[src/rtl/aes_result_tx_pkg.sv]
// Shared definitions for the AES result read-back path.
package aes_pkg;
    localparam int BLOCK_BITS = 128;

    typedef enum logic [1:0] {
        IDLE,
        READY,
        SHIFT
    } tx_state_t;
endpackage

[src/rtl/aes_result_tx_rise_detect.sv]
// Single-bit rising-edge detector; the strobe is combinational from the registered previous level.
module rise_detect (
    input  logic clk,
    input  logic rst,
    input  logic d,
    output logic rise
);
    logic d_q;

    always_ff @(posedge clk) begin
        if (rst) begin
            d_q <= 1'b0;
        end else begin
            d_q <= d;
        end
    end

    assign rise = d & ~d_q;
endmodule

[src/rtl/aes_result_tx.sv]
// Captures a 128-bit AES result on a done-strobe rising edge and shifts it out MSB-first while cs is low.
module aes_result_tx
    import aes_pkg::*;
#(
    parameter int datasize = BLOCK_BITS,
    parameter int CNTW     = 8
) (
    input  logic                clk,
    input  logic                rst,
    input  logic                load,
    input  logic [datasize-1:0] data_in,
    input  logic                cs,
    output logic                miso,
    output logic                ready,
    output logic                busy,
    output logic                done,
    output logic                aborted
);
    localparam logic [CNTW-1:0] LAST_BIT = CNTW'(datasize - 1);

    tx_state_t           state;
    logic [datasize-1:0] hold;
    logic [datasize-1:0] shreg;
    logic [CNTW-1:0]     cnt;
    logic                capture;
    logic [datasize-1:0] shifted;

    rise_detect u_load_rise (
        .clk  (clk),
        .rst  (rst),
        .d    (load),
        .rise (capture)
    );

    assign shifted = {shreg[datasize-2:0], 1'b0};

    always_ff @(posedge clk) begin
        if (rst) begin
            state   <= IDLE;
            hold    <= '0;
            shreg   <= '0;
            cnt     <= '0;
            done    <= 1'b0;
            aborted <= 1'b0;
        end else begin
            done    <= 1'b0;
            aborted <= 1'b0;
            case (state)
                IDLE: begin
                    if (capture) begin
                        hold  <= data_in;
                        shreg <= data_in;
                        cnt   <= '0;
                        state <= READY;
                    end
                end
                READY: begin
                    // A newer result replaces the pending one until the host starts clocking.
                    if (capture) begin
                        hold  <= data_in;
                        shreg <= data_in;
                    end else if (!cs) begin
                        shreg <= shifted;
                        cnt   <= CNTW'(1);
                        state <= SHIFT;
                    end
                end
                SHIFT: begin
                    // Capture edges are deliberately ignored here so the frame stays intact.
                    if (cs) begin
                        shreg   <= hold;
                        cnt     <= '0;
                        aborted <= 1'b1;
                        state   <= READY;
                    end else if (cnt == LAST_BIT) begin
                        shreg <= shifted;
                        cnt   <= '0;
                        done  <= 1'b1;
                        state <= IDLE;
                    end else begin
                        shreg <= shifted;
                        cnt   <= cnt + CNTW'(1);
                    end
                end
                default: state <= IDLE;
            endcase
        end
    end

    assign ready = (state == READY) || (state == SHIFT);
    assign busy  = (state == SHIFT);
    assign miso  = ready ? shreg[datasize-1] : 1'b0;
endmodule

[config.mk]
export PLATFORM = asap7
export DESIGN_NAME = aes_result_tx
export DESIGN_NICKNAME = d
export VERILOG_FILES = /design/src/rtl/aes_result_tx_pkg.sv /design/src/rtl/aes_result_tx_rise_detect.sv /design/src/rtl/aes_result_tx.sv
export SDC_FILE = /design/constraint.sdc
export NUM_CORES = 1
export LEC_CHECK = 0
export ABC_AREA = 1
export ABC_CLOCK_PERIOD_IN_PS = 320
export BUFFER_PORTS_ARGS = -buffer_cell BUFx4_ASAP7_75t_R
export CELL_PAD_IN_SITES_DETAIL_PLACEMENT = 1
export CELL_PAD_IN_SITES_GLOBAL_PLACEMENT = 2
export CORE_UTILIZATION = 39
export CORNER = TC
export DETAILED_ROUTE_END_ITERATION = 6
export GPL_TIMING_DRIVEN = 0
export MAX_ROUTING_LAYER = M5
export PLACE_DENSITY_LB_ADDON = 0.1
export SYNTH_ARGS = -nofsm -noshare
export SYNTH_HDL_FRONTEND = slang
export SYNTH_SLANG_ARGS = --single-unit
export TNS_END_PERCENT = 30
[constraint.sdc]
# times in ps, capacitances in fF
create_clock -name clk -period 320 [get_ports clk]
set_input_delay 32 -clock clk [delete_from_list [all_inputs] [get_ports clk]]
set_output_delay 32 -clock clk [all_outputs]
set_load 1 [all_outputs]
==> run_results.csv <==
group,metric,value,unit
sta,report.final.slew_viol_count,0,
cts,clk_path_buf_depth,3,
sta,tightest_slew,78.4,ps
cts,cts_tree,"built",
cts,insertion_delay,90,ps
floorplanning,die_w,26.6,um
pwr,cellPowerDensity,13200,nW/um^2
hold_path,hp-start,"data_in[97]",
sta,setup_violations,8,
layout,design_area,273,um^2
route,firstDrtPassIters,4,
synth,synth_area,237,um^2
setup_path,reg2reg_slack,-3,ps
global_routing,grt_overflow,0,
placement,postPlaceCellArea,256,um^2
synth,synth_top_area_cell,"DFFHQNx1",
pwr,finalPower,3.61,mW
sta,rsz0062_at_grt,"true",
run,drv_cap,0,
hold_path,holdPathStages,6,
route,drt_iter0_drc,265,
pwr,combPwrFrac,39.7,%
cts,cts_root_buffer,"BUFx8",
cts,htree_levels,1,
sta,max_slew_margin,75.5,%
placement,hpwl,3850,um
setup_path,critPathArrivalTime,394,ps
floorplanning,start_util,39.7,%
sta,timing.final.ws_setup,-3.11,ps
layout,finalNetCount,2468,
synth,synthCells,2046,
layout,layout-area-overhead-vs-synth,15.4,%
synth,netlist_top_cells_area,"DFFHQNx1 33%, OAI21x1 13%, NOR2x1 10%",
synth,synthTopCellsByCount,"398 x INVx1, 271 x NOR2x1, 270 x NAND2x1",
status,status,"finished with violations",
floorplanning,core_area,597,um^2
pwr,p_int,2.31,mW
synth,yosys_warnings,1,
floorplanning,num_io_pins,137,
layout,fill_cells,4122,
floorplanning,die_area,710,um^2
setup_path,critPathRequiredTime,391,ps
cts,cts-buffers-inserted,18,
synth,yosysSeqAreaShare,33.1,%
synth,synth-main-ff-cell,"DFFHQNx1",
sta,fin_skew,9.53,ps
pwr,p_seq_share,37.6,%
synth,ys_async_sr_fraction,0,%
synth,synth_top_area_share,33.1,%
sta,fmax,3.09,GHz
placement,place.gp.congestion,0.583,
setup_path,cp-end-kind,"flip-flop",
setup_path,start_kind,"flip-flop",
route,num_vias,16700,
route,drc,0,
sta,period_share,101,%
route,wl_per_cell,2.15,um
setup_path,path_max_fanout,10,
route,finalWirelength,5450,um
placement,io_buffers,136,
sta,min_period,323,ps
floorplanning,rows,90,
global_routing,grt_max_degree,21,
pwr,pwr-share-clk,22.7,%
pwr,p_leak,222,nW
pwr,switching_power,1.30,mW
pwr,peakVddDrop,5160,uV
floorplanning,die_h,26.6,um
setup_path,reg2reg_from,"state[1]",
synth,syn-num-nets,2178,
cts,clk_pin_slew,21,ps
synth,synth.avg_cell_area,0.116,um^2
hold_path,hp-class,"input pin to flip-flop",
setup_path,worstRegToRegCells,10,
global_routing,grt_pass1_wl,8630,um
pwr,power.share.switching,36.0,%
global_routing,track_usage,12.2,%
layout,diodes,0,
sta,final-hold-violation-count,0,
synth,synth_seq_cells,269,
synth,yosysMostFrequentCell,"INVx1",
sta,whs,6.55,ps
route,via_per_inst,6.59,
global_routing,grt_pass1_vias,16700,
synth,yosys.cell_types.count,21,
cts,cts.sinks,269,
status,violations,"setup timing",
layout,drive_gt1_share,25.8,%
setup_path,criticalPathCategory,"flip-flop to flip-flop",
placement,dp_slack,-0.549,ps
hold_path,hold_end,"shreg[97]",
setup_path,timing.rr.end,"shreg[45]",
route,ant_nets,0,
## timing repair
| action | in CTS | in global routing |
|---|---|---|
| pin swaps | 1 | 0 |
| endpoints found under the hold margin | 131 | 0 |
| hold buffers | 132 | 0 |
| gates resized for setup | 2 | 18 |
| setup buffers | 2 | 0 |
| setup endpoints to repair | 2 | 116 |
## power by group through the flow
stage / registers [mW] / clock network, mW / logic [mW]
after floorplan: 1.38 / 0 / 1.21
after global placement: 1.39 / 0 / 1.39
after detailed placement: 1.39 / 0 / 1.40
after CTS: 1.36 / 0.835 / 1.44
after global routing: 1.36 / 0.864 / 1.51
final: 1.36 / 0.819 / 1.43
## critical path, cell delays in order (launching register included)
cell and delay (ps):
DFFHQNx2 70, BUFx6f 26, INVx2 12, AND3x1 26
BUFx3 24, BUFx3 36, BUFx2 49, OAI21x1 19
OAI21x1 11, NOR2x1 15, NOR2x1 13
## per-stage QoR
step,utilization (%),TNS [ps],cells
floorplan,-,0,2046
global placement,42.9,0,2362
detailed placement,42.9,-0.549,2362
CTS,45.7,-12.8,2528
global route,45.8,-429,2528
finish,45.8,-12.7,2528
## state kept, by name, indices dropped and copies added (netlist names)
name,count
done,1
cnt,8
state,2
aborted,1
hold,128
shreg,128
u_load_rise.d_q,1
## routing by layer
metal | routed length [um] | vias to the layer above | track usage, % | share of wire [%]
M7 | 0 | - | - | 0
M6 | 0 | 0 | - | 0
M5 | 123 | 0 | 1.35 | 2.3
M4 | 231 | 100 | 1.42 | 4.2
M3 | 2660 | 428 | 19.6 | 49
M2 | 2430 | 9167 | 22.7 | 45
M1 | - | 6965 | - | -
## area by class of cell
| type | count | area [um^2] | area share (%) |
|---|---|---|---|
| Tap cell | 180 | 5.25 | 1.92 |
| Clock buffer | 32 | 7.09 | 2.59 |
| Inverter | 402 | 17.7 | 6.46 |
| Timing Repair Buffer | 270 | 23.7 | 8.68 |
| Multi-Input combinational cell | 1219 | 128 | 46.8 |
| Buffer | 156 | 13.2 | 4.82 |
| Sequential cell | 269 | 78.5 | 28.7 |
## logic make-up (layout without fill, tap and decap cells)
group	Yosys count	after routing	share of synthesized area, %
xor+xnor	3	3	0.203
compound gates	534	534	24.6
flops	269	269	33.1
buf+inv	558	860	12.9
simple gates	682	682	29.2
## cell usage in the layout (no fill, tap or decap)
| cell | n |
|---|---|
| AO21x1 | 134 |
| AND3x1 | 4 |
| INVx2 | 5 |
| BUFx4 | 136 |
| BUFx12f | 1 |
| BUFx6f | 11 |
| AOI21x1 | 11 |
| BUFx4f | 13 |
| BUFx8 | 3 |
| BUFx16f | 16 |
| XOR2x2 | 3 |
| OR2x2 | 1 |
| NAND2x2 | 2 |
| INVx1 | 397 |
| BUFx10 | 1 |
| DFFHQNx2 | 1 |
| NAND3x1 | 129 |
| OAI21x1 | 259 |
| BUFx3 | 46 |
| NAND2x1 | 270 |
| NOR2x1 | 271 |
| DFFHQNx1 | 268 |
| OA211x2 | 128 |
| BUFx2 | 231 |
| OA21x2 | 2 |
| AND2x2 | 5 |
## how the worst max path moves through the flow
stage / start / endpoint / slack [ps] / cells past startpoint
finish: state[1] / shreg[45] / -3 / 10
global route: state[1] / shreg[44] / -11 / 10
CTS: state[1] / shreg[125] / -2 / 10
detailed placement: state[1] / shreg[121] / -0.5 / 9
global placement: state[1] / shreg[121] / 1 / 9
floorplan: state[1] / shreg[124] / 44 / 8
No activity file was read; power rests on OpenSTA's default activity.
